## src/rtl/rr_arbiter_4_v_pkg.sv

```systemverilog
// Shared types and constants for the 4-requester round-robin arbiter.
// Holds the FSM state encoding and the code-to-one-hot helper.
package rr_arbiter_4_v_pkg;

  localparam int N_REQ = 4;

  typedef enum logic [1:0] {
    ST_IDLE = 2'd0,
    ST_BUSY = 2'd1,
    ST_GAP  = 2'd2
  } state_e;

  function automatic logic [N_REQ-1:0] code_to_onehot(input logic [1:0] code);
    return N_REQ'(1) << code;
  endfunction

endpackage

```

## src/rtl/rr_arbiter_4_v_if.sv

```systemverilog
// Request/grant bundle between requesters (master) and the arbiter (slave).
interface rr_arbiter_4_v_if;
  import rr_arbiter_4_v_pkg::*;

  logic             i_en;
  logic [N_REQ-1:0] i_req;
  logic [N_REQ-1:0] o_gnt;
  logic [1:0]       o_gnt_code;
  logic             o_valid;
  logic             o_timeout;

  modport master (
    output i_en, i_req,
    input  o_gnt, o_gnt_code, o_valid, o_timeout
  );

  modport slave (
    input  i_en, i_req,
    output o_gnt, o_gnt_code, o_valid, o_timeout
  );

endinterface

```

## src/rtl/rr_arbiter_4_v_pick.sv

```systemverilog
// Rotating priority pick: first asserted request at or after ptr, wrapping 3->0.
// Purely combinational; the caller registers the result.
module rr_arbiter_4_v_pick
  import rr_arbiter_4_v_pkg::*;
(
  input  logic [N_REQ-1:0] req,
  input  logic [1:0]       ptr,
  output logic [1:0]       code,
  output logic             any
);

  logic [N_REQ-1:0] rot;
  logic [1:0]       pick;

  always_comb begin
    // NOTE: every output of a combinational block gets a value on every path, or a latch is inferred.
    rot  = '0;
    pick = 2'd0;
    // Rotate right by ptr so the line at the pointer lands at position 0.
    for (int i = 0; i < N_REQ; i++) begin
      rot[i] = req[2'(i) + ptr];
    end
    if      (rot[0]) pick = 2'd0;
    else if (rot[1]) pick = 2'd1;
    else if (rot[2]) pick = 2'd2;
    else if (rot[3]) pick = 2'd3;
    code = pick + ptr;
    any  = |req;
  end

endmodule

```

## src/rtl/rr_arbiter_4_v.sv

```systemverilog
// 4-requester round-robin arbiter with grant hold, one-cycle release gap and
// starvation timeout. All outputs are registered.
module rr_arbiter_4_v
  import rr_arbiter_4_v_pkg::*;
#(
  parameter int MAX_HOLD = 8,
  parameter int CNT_W    = 4
) (
  input  logic          i_clk,
  input  logic          i_rst_n,
  rr_arbiter_4_v_if.slave bus
);

  state_e           state_q, state_d;
  logic [1:0]       ptr_q, ptr_d;
  logic [CNT_W-1:0] cnt_q, cnt_d;
  logic [N_REQ-1:0] gnt_q, gnt_d;
  logic [1:0]       code_q, code_d;
  logic             valid_q, valid_d;
  logic             timeout_q, timeout_d;

  logic [1:0]       pick_code;
  logic             pick_any;
  logic             owner_req;

  rr_arbiter_4_v_pick u_pick (
    .req  (bus.i_req),
    .ptr  (ptr_q),
    .code (pick_code),
    .any  (pick_any)
  );

  assign owner_req = bus.i_req[code_q];

  always_comb begin
    state_d   = state_q;
    ptr_d     = ptr_q;
    cnt_d     = cnt_q;
    gnt_d     = gnt_q;
    code_d    = code_q;
    valid_d   = valid_q;
    timeout_d = 1'b0;

    case (state_q)
      // GAP is the dead cycle after a release; it arbitrates exactly like IDLE.
      ST_IDLE, ST_GAP: begin
        state_d = ST_IDLE;
        gnt_d   = '0;
        code_d  = 2'd0;
        valid_d = 1'b0;
        cnt_d   = '0;
        if (bus.i_en && pick_any) begin
          state_d = ST_BUSY;
          gnt_d   = code_to_onehot(pick_code);
          code_d  = pick_code;
          valid_d = 1'b1;
          cnt_d   = CNT_W'(1);
        end
      end

      ST_BUSY: begin
        if (!owner_req || cnt_q == CNT_W'(MAX_HOLD)) begin
          state_d   = ST_GAP;
          gnt_d     = '0;
          code_d    = 2'd0;
          valid_d   = 1'b0;
          cnt_d     = '0;
          ptr_d     = code_q + 2'd1;
          // A voluntary release in the same cycle takes precedence over the timeout flag.
          timeout_d = owner_req;
        end else begin
          cnt_d = cnt_q + CNT_W'(1);
        end
      end

      default: begin
        state_d = ST_IDLE;
        gnt_d   = '0;
        code_d  = 2'd0;
        valid_d = 1'b0;
        cnt_d   = '0;
      end
    endcase
  end

  // NOTE: sequential state uses non-blocking assignments so every flop samples pre-edge values.
  always_ff @(posedge i_clk) begin
    if (!i_rst_n) begin
      state_q   <= ST_IDLE;
      ptr_q     <= 2'd0;
      cnt_q     <= '0;
      gnt_q     <= '0;
      code_q    <= 2'd0;
      valid_q   <= 1'b0;
      timeout_q <= 1'b0;
    end else begin
      state_q   <= state_d;
      ptr_q     <= ptr_d;
      cnt_q     <= cnt_d;
      gnt_q     <= gnt_d;
      code_q    <= code_d;
      valid_q   <= valid_d;
      timeout_q <= timeout_d;
    end
  end

  assign bus.o_gnt      = gnt_q;
  assign bus.o_gnt_code = code_q;
  assign bus.o_valid    = valid_q;
  assign bus.o_timeout  = timeout_q;

endmodule

```

## src/flat_wrapper.sv

```systemverilog
// flat-port wrapper written by rule: the top's interface ports become plain ports
module rr_arbiter_4_v_flat import rr_arbiter_4_v_pkg::*;
#(
  parameter int MAX_HOLD = 8,
  parameter int CNT_W    = 4
)
  (i_clk, i_rst_n, bus_i_en, bus_i_req, bus_o_gnt, bus_o_gnt_code, bus_o_valid, bus_o_timeout);
  rr_arbiter_4_v_if bus_i ();
  input  logic i_clk;
  input  logic i_rst_n;
  input wire logic [$bits(bus_i.i_en)-1:0] bus_i_en;
  input wire logic [$bits(bus_i.i_req)-1:0] bus_i_req;
  output wire logic [$bits(bus_i.o_gnt)-1:0] bus_o_gnt;
  output wire logic [$bits(bus_i.o_gnt_code)-1:0] bus_o_gnt_code;
  output wire logic [$bits(bus_i.o_valid)-1:0] bus_o_valid;
  output wire logic [$bits(bus_i.o_timeout)-1:0] bus_o_timeout;
  assign bus_i.i_en = bus_i_en;
  assign bus_i.i_req = bus_i_req;
  assign bus_o_gnt = bus_i.o_gnt;
  assign bus_o_gnt_code = bus_i.o_gnt_code;
  assign bus_o_valid = bus_i.o_valid;
  assign bus_o_timeout = bus_i.o_timeout;
  rr_arbiter_4_v #(.MAX_HOLD(MAX_HOLD), .CNT_W(CNT_W)) u_core (.i_clk(i_clk), .i_rst_n(i_rst_n), .bus(bus_i));
endmodule
```

## config.mk

```make
export PLATFORM = asap7
export DESIGN_NAME = rr_arbiter_4_v_flat
export DESIGN_NICKNAME = d
export VERILOG_FILES = /design/src/rtl/rr_arbiter_4_v_pkg.sv /design/src/rtl/rr_arbiter_4_v_if.sv /design/src/rtl/rr_arbiter_4_v_pick.sv /design/src/rtl/rr_arbiter_4_v.sv /design/src/flat_wrapper.sv
export SDC_FILE = /design/constraint.sdc
export NUM_CORES = 1
export LEC_CHECK = 0
export BUFFER_PORTS_ARGS = -buffer_cell BUFx2_ASAP7_75t_R
export CAP_MARGIN = 20
export CORE_MARGIN = 2
export CORE_UTILIZATION = 49
export CORNER = TC
export DETAILED_ROUTE_END_ITERATION = 7
export GPL_TIMING_DRIVEN = 0
export PLACE_DENSITY = 0.87
export SYNTH_ARGS = -nofsm -noshare
export SYNTH_HDL_FRONTEND = slang
export SYNTH_HIERARCHICAL = 1
export SYNTH_MINIMUM_KEEP_SIZE = 0
export SYNTH_SLANG_ARGS = --single-unit
export TNS_END_PERCENT = 1
```

## constraint.sdc

```tcl
# times in ps, capacitances in fF
create_clock -name i_clk -period 220 [get_ports i_clk]
set_input_delay 11 -clock i_clk [delete_from_list [all_inputs] [get_ports i_clk]]
set_output_delay 11 -clock i_clk [all_outputs]
set_load 0.5 [all_outputs]
```

After elaboration in Yosys (flattened, before gate mapping)

Cells that the tools add are included.

$add $sub $neg: 6
Multiply operators: 0
Div/mod/pow operators: 0
Magnitude comparators: 5
Eq/ne operators: 4
Shift operators: 1
Multiplexer cells: 29
Bitwise operators: 0
Reductions and logical operators: 8

Operators by type and width:

| kind                                                                    | count |
|---|---|
| 4-bit one-hot mux with 2 select lines                                   | 2 |
| 2-bit by 3-bit < comparator with 1-bit output, second input constant    | 5 |
| 2-bit two-way mux                                                       | 7 |
| 4-bit two-way mux                                                       | 3 |
| 1-bit binary-select mux with 2-bit select                               | 5 |
| 1-bit two-way mux                                                       | 9 |
| 2-bit one-hot mux with 2 select lines                                   | 2 |
| 2-bit adder, first input constant                                       | 2 |
| 4-bit by 1-bit adder with 4-bit output, second input constant           | 1 |
| 4-bit equality test, second input constant                              | 1 |
| 4-bit OR reduction                                                      | 1 |
| 1-bit by 2-bit << shifter with 4-bit output, first input constant       | 1 |
| 3-bit AND reduction                                                     | 1 |
| 1-bit by 2-bit adder with 2-bit output, first input constant            | 1 |
| 2-bit by 1-bit adder with 2-bit output, second input constant           | 1 |
| 2-bit adder                                                             | 1 |
| 2-bit by 1-bit equality test with 1-bit output, second input constant   | 1 |
| 2-bit equality test, second input constant                              | 1 |
| 2-bit zero test                                                         | 1 |
| 2-bit by 1-bit inequality test with 1-bit output, second input constant | 1 |
| 1-bit one-hot mux with 2 select lines                                   | 1 |
| 2-bit AND reduction                                                     | 1 |
| 2-bit OR reduction                                                      | 1 |
| 1-bit logical AND                                                       | 1 |
| 2 further kinds                                                         | 2 |

Flip-flop bits (word level): 16
Bits in latches: 0
Bits in writable memories: 0
ROM bits: 0
Input port bits: 7
Logic and storage cells: 60
Memories: 0

Logic depth before layout (Yosys ltp)

Gate-level depths: netlist (run 1).

Depth in word-level cells: 11
Gate-level depth with buffers: 8

Modules after synthesis

The synthesis (run 1) kept the hierarchy.

By module, submodules not included:

| module              | times used | cells each | area each (µm²) |
|---|---|---|---|
| rr_arbiter_4_v      | 1          | 77         | 10.104 |
| rr_arbiter_4_v_pick | 1          | 17         | 1.604 |

Worst setup path after synthesis (run 1)

No wires, ideal clock.

Path kind: flip-flop to flip-flop
Start: register u_core.code_q[0], in the netlist u_core/bus.o_gnt_code[0]
End: register u_core.cnt_q[0]
Library setup time: 20.5 ps
Arrival: 234.8 ps
Required time: 199.5 ps
Slack: -35.2 ps
Cell stages (with the launch flop): 6
Path buffers: 0
Clock period less this slack: 255.2 ps
Cell sequence: DFFHQNx1 INVx5 OA211x2 AOI211x1 AO32x1 AND4x2

Word-level cells in the longest chain between the ends: 6

RTL lines:

| element                                   | RTL line              | RTL |
|---|---|---|
| start: declaration                        | rr_arbiter_4_v.sv:18  | `logic [1:0] code_q, code_d;` |
| start signal: assignment                  | rr_arbiter_4_v.sv:101 | `code_q <= code_d;` |
| 1-bit binary-select mux with 2-bit select | rr_arbiter_4_v.sv:33  | `assign owner_req = bus.i_req[code_q];` |
| 1-bit two-way mux (implied by the code)   | rr_arbiter_4_v.sv:33  |  |
| 1-bit zero test                           | rr_arbiter_4_v.sv:62  | `if (!owner_req \|\| cnt_q == CNT_W'(MAX_HOLD)) begin` |
| 1-bit logical OR                          | rr_arbiter_4_v.sv:62  |  |
| 4-bit two-way mux                         | rr_arbiter_4_v.sv:62  |  |
| 4-bit one-hot mux with 2 select lines     | rr_arbiter_4_v.sv:44  | `case (state_q)` |
| end signal: assignment                    | rr_arbiter_4_v.sv:99  | `cnt_q <= cnt_d;` |
| end: declaration                          | rr_arbiter_4_v.sv:16  | `logic [CNT_W-1:0] cnt_q, cnt_d;` |

Every way passes these cells. The select of a mux whose other input is x is not followed.
A chain may end at the register's enable or synchronous reset.

Worst setup path after layout (run 1)

Start: register u_core.ptr_q[1]
End: register u_core.gnt_q[1], in the netlist u_core/bus.o_gnt[1]

Word-level cells in the longest chain between the ends: 11

RTL lines:

| element                                         | RTL line                  | RTL |
|---|---|---|
| start: declaration                              | rr_arbiter_4_v.sv:15      | `logic [1:0] ptr_q, ptr_d;` |
| start signal: assignment                        | rr_arbiter_4_v.sv:98      | `ptr_q <= ptr_d;` |
| 2-bit adder                                     | rr_arbiter_4_v_pick.sv:21 | `rot[i] = req[2'(i) + ptr];` |
| 1-bit binary-select mux with 2-bit select       | rr_arbiter_4_v_pick.sv:21 |  |
| 1-bit two-way mux (implied by the code)         | rr_arbiter_4_v_pick.sv:21 |  |
| 2-bit two-way mux                               | rr_arbiter_4_v_pick.sv:26 | `else if (rot[3]) pick = 2'd3;` |
| 2-bit two-way mux                               | rr_arbiter_4_v_pick.sv:25 | `else if (rot[2]) pick = 2'd2;` |
| 2-bit two-way mux                               | rr_arbiter_4_v_pick.sv:24 | `else if (rot[1]) pick = 2'd1;` |
| 2-bit two-way mux (*)                           | rr_arbiter_4_v_pick.sv:23 | `if (rot[0]) pick = 2'd0;` |
| 2-bit adder (*)                                 | rr_arbiter_4_v_pick.sv:27 | `code = pick + ptr;` |
| via u_core.pick_code[0]                         | rr_arbiter_4_v.sv:22      | `logic [1:0] pick_code;` |
| 1-bit by 2-bit << shifter with 4-bit output (*) | rr_arbiter_4_v_pkg.sv:14  | `return N_REQ'(1) << code;` |
| 4-bit two-way mux (*)                           | rr_arbiter_4_v.sv:52      | `if (bus.i_en && pick_any) begin` |
| 4-bit one-hot mux with 2 select lines (*)       | rr_arbiter_4_v.sv:44      |  |
| end signal: assignment                          | rr_arbiter_4_v.sv:100     | `gnt_q <= gnt_d;` |
| end: declaration                                | rr_arbiter_4_v.sv:17      | `logic [N_REQ-1:0] gnt_q, gnt_d;` |

Mark *: on every way through the listed nets, which the timed path passes. The rest lies on a longest branch. The select of a mux whose other input is x is not followed.

==> results_dict.tcl, run 1 <==
set metrics [dict create \
    rsz0062_at_grt "yes" \
    finish.instance_area_sq_um 14.3 \
    insertedDiodeCount 0 \
    vdd_drop_max_mv 3.64 \
    dpl-instance-area_sq_um 13.7 \
    clk_pin_slew_worst_paths_ps 27 \
    syn-cell-area_sq_um 11.7 \
    cap_viol_max_count 0 \
    drtPass1Iterations 3 \
    reg2reg_depth 8 \
    synth.avg_cell_area_sq_um 0.125 \
    start_kind "flop" \
    r2r-start "u_core/ptr_q[1]$_SDFFE_PN0P_" \
    route.m4.wl_um 26 \
    gp_congestion 0.530 \
    violations "negative setup slack" \
    grt_max_degree 11 \
    cts_tree "done" \
    port_buffers 14 \
    criticalPathCategory "reg -> reg" \
    min_path_type "in -> reg" \
    worst_slew_pin_slew_ps 54.4 \
    start_util_pct 53.1 \
    grtUsageTotal_pct 3.92 \
    wl_um 229 \
    die_h_um 8.89 \
    syn2layout_area_growth_pct 22.4 \
    regToRegSetupSlack_ps -24 \
    min_from "bus_i_en" \
    wl_m2_um 79 \
    numCtsBuffers 3 \
    fin_ws_ps -24.2 \
    wire_per_inst_um 1.54 \
    hold_viol_final 0 \
    worst_slew_margin_rel_pct 83.0 \
    clock-sinks 15 \
    synth_warnings 34 \
    cp_data_arrival_time_ps 279 \
    postSynthNetCount 101 \
    post-route-min-period_ps 244 \
    endpoint "u_core/bus.o_gnt[1]$_SDFFE_PN0P_" \
    grt_pass1_vias 899 \
    ys_seq_area_share_pct 37.4 \
    power_density_mw_per_mm2 11900 \
    cts.path.max_buffers 2 \
    startpoint "u_core/ptr_q[1]$_SDFFE_PN0P_" \
    syn_inst 94 \
    ys_ff_latch 15 \
    postRouteAntennaNets 0 \
    rr_endpoint "u_core/bus.o_gnt[1]$_SDFFE_PN0P_" \
    worstPathRequired_ps 255 \
    final-setup-viol-count 12 \
    leakage_uw 0.0125 \
    hold-worst-slack_ps 4.34 \
    fin_nets 123 \
    yosys_most_used_dff "DFFHQNx1" \
    end_kind "flop" \
    timing.clock.skew_ps 3.46 \
    power_uw 171 \
    outcome "finished with violations" \
    grt-ovfl-total 0 \
    cts_root_buf "BUFx2" \
    fin_cells 149 \
    htreeDepth 1 \
    async_reset_ff_share_pct 0 \
    viasPerCell 6.17 \
    drv_slew 0 \
    place_hpwl_um 186 \
    period_share_pct 111 \
    synth_cell_types 26 \
    num_rows 17 \
    wl_m3_um 111 \
    layout-drive-gt1-share_pct 45.2 \
    drc 0 \
    drt-initial-drc-count 20 \
    num_vias 919 \
    coreArea_sq_um 22.1 \
    dieArea_sq_um 79.0 \
    nFillCells 117 \
    placedCellCount 142 \
    die_w_um 8.89 \
    path_max_fanout 4 \
    clock_latency_ps 43 \
    fmax_mhz 4090 \
    ios 15 \
    grt_pass1_wl_um 401 \
]
-- area by class of cell --
| class | instances | area, sq um | share of cell area (%) |
|---|---|---|---|
| flip-flops and latches | 15 | 4.39 | 30.6 |
| repair buffers | 17 | 1.28 | 8.95 |
| plain buffers | 1 | 0.0729 | 0.509 |
| inverters | 19 | 0.991 | 6.92 |
| well taps | 34 | 0.991 | 6.92 |
| multi-input cells | 59 | 6.31 | 44.0 |
| clock buffers | 4 | 0.292 | 2.03 |
-- logic make-up after synthesis --
logic type / share of synthesized area (%)
AND/OR/NAND/NOR: 22.8
AO/OA/AOI/OAI: 27.0
buffers and inverters: 8.72
flip-flops: 37.4
XOR/XNOR: 4.11
-- per-stage QoR --
step / worst slack (ps) / TNS [ps] / util, %
floorplan: -26.7 / -107 / -
CTS: -23.1 / -129 / 65.0
global placement: -41.5 / -226 / 62.3
detailed placement: -43.0 / -251 / 62.3
global route: -31.1 / -232 / 65.0
finish: -24.2 / -131 / 65.0
-- how the worst min path moves through the flow --
stage | end | depth (start not counted)
finish | u_core/bus.o_gnt_code[0]$_SDFFE_PN0P_ | 3
global route | u_core/bus.o_gnt_code[0]$_SDFFE_PN0P_ | 3
CTS | u_core/bus.o_gnt_code[0]$_SDFFE_PN0P_ | 3
detailed placement | u_core/bus.o_gnt_code[0]$_SDFFE_PN0P_ | 3
global placement | u_core/bus.o_gnt_code[0]$_SDFFE_PN0P_ | 3
floorplan | u_core/bus.o_gnt_code[0]$_SDFFE_PN0P_ | 2
-- critical path, cell delays in order, from the launching register on --
cell,delay (ps)
DFFHQNx1,56
INVx2,13
INVx2,12
OA21x2,26
AOI21x1,12
OA222x2,36
AND2x2,22
AND4x1,33
AO32x1,25
-- metal layers --
layer  part of all wire, %  track usage, %
M2                      34            7.54
M3                      48            7.67
M4                      11            2.03
M5                     4.8            1.95
M6                       0               0
M7                       0               0
-- where the power goes --
group | switching, uW | internal [uW]
Sequential | 3.49 | 85.4
Clock | 25.2 | 18.5
Combinational | 19.4 | 19.2
-- state kept, by name, indices dropped and copies added (netlist names) --
register	flops
u_core/bus.o_gnt	4
u_core/bus.o_valid	1
u_core/bus.o_gnt_code	2
u_core/cnt_q	4
u_core/ptr_q	2
u_core/state_q	1
u_core/bus.o_timeout	1
-- cells in the mapped netlist, drive strengths merged (3+ instances only) --
| cell type | count | area [sq um] |
|---|---|---|
| OA21 | 3 | 0.306 |
| AND2 | 8 | 0.700 |
| INV | 19 | 0.948 |
| AOI21 | 3 | 0.350 |
| DFFHQN | 15 | 4.37 |
| OA211 | 4 | 0.467 |
| NAND2 | 3 | 0.262 |
| AND3 | 7 | 0.612 |
| AO21 | 4 | 0.350 |
| AO32 | 7 | 0.816 |
| AND4 | 6 | 0.642 |
-- cells in the final DEF, fill, tap and decap left out, drive strengths merged --
cell type | Yosys | layout
OA211 | 4 | 4
XNOR2 | 2 | 2
AOI211 | 1 | 1
AND2 | 8 | 8
AO21 | 4 | 4
DFFHQN | 15 | 15
NAND2 | 3 | 3
AND4 | 6 | 6
AND3 | 7 | 7
NOR2 | 1 | 1
OA222 | 1 | 1
BUF | 1 | 22
INV | 19 | 19
AOI22 | 2 | 2
OA21 | 3 | 3
OR2 | 1 | 1
AO32 | 7 | 7
OR4 | 1 | 1
OR3 | 2 | 2
AOI21 | 3 | 3
OAI21 | 2 | 2
XOR2 | 1 | 1
-- repair_timing --
action | in CTS | in global routing
setup buffers | 3 | 0
hold buffers | 0 | 0
pin swaps | 13 | 3
gates resized for setup | 2 | 0
hold endpoints to repair | 0 | 0
setup endpoints to repair | 12 | 13
Note: power is estimated with default switching activity, not from simulation.
==> run 2: changes to the inputs <==
--- a/config.mk
+++ b/config.mk
@@ -12,7 +12,7 @@
 export CORNER = TC
 export DETAILED_ROUTE_END_ITERATION = 7
 export GPL_TIMING_DRIVEN = 0
-export PLACE_DENSITY = 0.87
+export PLACE_DENSITY = 0.75
 export SYNTH_ARGS = -nofsm -noshare
 export SYNTH_HDL_FRONTEND = slang
 export SYNTH_HIERARCHICAL = 1
==> run 2 against run 1 <==
Net effect:
- the run still ends with negative setup slack unresolved
- flip-flop and latch count unchanged
- design area up 0.92%
- combinational power about the same
- non-clock buffer count down 1
- global-route usage down 0.27 points
- sequential share of layout area down 0.28 points
- clock skew up 0.47 ps
- via count down 0.65%
- register-to-register slack worse by 7 ps
- hold slack better by 0.72 ps
- cell count down 0.67%
- critical path type unchanged
==> results_dict.tcl, run 2 (synthesis gave the netlist of run 1 again) <==
set metrics [dict create \
    grtUsageTotal_pct 3.65 \
    grt_pass1_vias 862 \
    worst_slew_pin_slew_ps 54.8 \
    critPathTopFamily "compound AO/OA/AOI/OAI gates" \
    dieArea_sq_um 79.0 \
    ios 15 \
    multiInputGateArea_sq_um 6.37 \
    htreeDepth 1 \
    insertedDiodeCount 0 \
    grt_max_degree 11 \
    place_hpwl_um 172 \
    final_cell_mix "BUFx2 (18), INVx1 (14), DFFHQNx1 (14)" \
    layout-drive-gt1-share_pct 43.0 \
    start_util_pct 53.1 \
    grt-ovfl-total 0 \
    nFillCells 115 \
    cts_root_buf "BUFx2" \
    final-setup-viol-count 12 \
    numCtsBuffers 3 \
    cp_cell_sequence "INVx2, INVx2, OA21x2, AOI21x1, OA222x2, AND2x4, AND4x1, AO32x1" \
    startpoint "u_core/ptr_q[1]$_SDFFE_PN0P_" \
    num_vias 913 \
    clk_pin_slew_worst_paths_ps 29 \
    cts_hold_buf 0 \
    drv_slew 0 \
    fin_nets 122 \
    die_h_um 8.89 \
    hold_viol_final 0 \
    postRouteAntennaNets 0 \
    slowest_delay_ps 57 \
    cp_data_arrival_time_ps 283 \
    num_rows 17 \
    fin_ws_ps -30.8 \
    outcome "finished with violations" \
    period_share_pct 114 \
    leakage_uw 0.0127 \
    wire_per_inst_um 1.47 \
    drc 0 \
    cap_viol_max_count 0 \
    drt-initial-drc-count 46 \
    wl_um 217 \
    drtPass1Iterations 3 \
    worst_slew_margin_rel_pct 82.9 \
    cts_tree "done" \
    cts.path.max_buffers 2 \
    min_path_type "in -> reg" \
    power_uw 187 \
    crit_path_frequent_cell "INVx2" \
    path_max_fanout 4 \
    clock_latency_ps 44 \
    gp_congestion 0.497 \
    fmax_mhz 3990 \
    utilization_pct 65.6 \
    port_buffers 14 \
    hold-worst-slack_ps 5.07 \
    post-route-min-period_ps 251 \
    power_density_mw_per_mm2 12900 \
    vdd_drop_max_mv 4.65 \
    syn2layout_area_growth_pct 23.5 \
    violations "negative setup slack" \
    final_common_cell "BUFx2" \
    grt_pass1_wl_um 377 \
    min_from "bus_i_en" \
    path_buf_inv 2 \
    clock-sinks 15 \
    rsz0062_at_grt "yes" \
    r2r-start "u_core/ptr_q[1]$_SDFFE_PN0P_" \
    regArea_sq_um 4.39 \
    coreArea_sq_um 22.1 \
    timing.clock.skew_ps 3.94 \
    start_kind "flop" \
    criticalPathCategory "reg -> reg" \
    die_w_um 8.89 \
    end_kind "flop" \
    viasPerCell 6.17 \
    worstPathRequired_ps 252 \
    worst_path_max_delay_cell "DFFHQNx1" \
]
## run 2: metal layers
layer	track usage, %	vias to the layer above	wire length (um)
M1	-	375	-
M3	7.20	41	110
M5	1.27	0	8
M7	0	-	0
M4	2.13	13	19
M2	7.22	484	78
M6	0	0	0
## run 2: worst paths after layout
path,to,slack [ps],cells past startpoint
max,u_core/bus.o_gnt[1]$_SDFFE_PN0P_,-31,8
min,u_core/bus.o_gnt_code[0]$_SDFFE_PN0P_,5,3
max reg2reg,u_core/bus.o_gnt[1]$_SDFFE_PN0P_,-31,8
min reg2reg,u_core/bus.o_gnt[3]$_SDFFE_PN0P_,67,2
## run 2: area by class of cell
class | count | share of cell area (%)
Multi-Input combinational cell | 59 | 44.1
Sequential cell | 15 | 30.3
Timing Repair Buffer | 16 | 8.67
Tap cell | 34 | 6.85
Inverter | 19 | 6.65
Clock buffer | 4 | 2.92
Buffer | 1 | 0.504
## run 2: repair_timing
action                                  in CTS  in global routing
endpoints found under the setup margin      11                 13
setup buffers                                2                  0
pin swaps                                   14                  3
resized for setup                            0                  1
## run 2: where the power goes
part           internal (uW)  switching [uW]  leakage, uW
logic                   19.6            18.8      0.00886
registers               85.3            3.72      0.00337
clock network           33.0            26.7     0.000512
total                    138            49.2       0.0127
## run 2: worst register-to-register path, stage by stage (launching register included)
cell and delay [ps]:
DFFHQNx1 57, INVx2 17, INVx2 11, OA21x2 25
AOI21x1 12, OA222x2 36, AND2x4 21, AND4x1 33
AO32x1 26
## run 2: metrics by stage
step | std cells | setup slack, ps | instance area, sq um | setup TNS [ps]
final | 148 | -30.8 | 14.5 | -198
after global routing | 148 | -42.3 | 14.5 | -314
after CTS | 148 | -33.2 | 14.4 | -204
after detailed placement | 142 | -39.1 | 13.7 | -231
after global placement | 142 | -39.7 | 13.7 | -218
after floorplan | 94 | -26.7 | 11.7 | -107
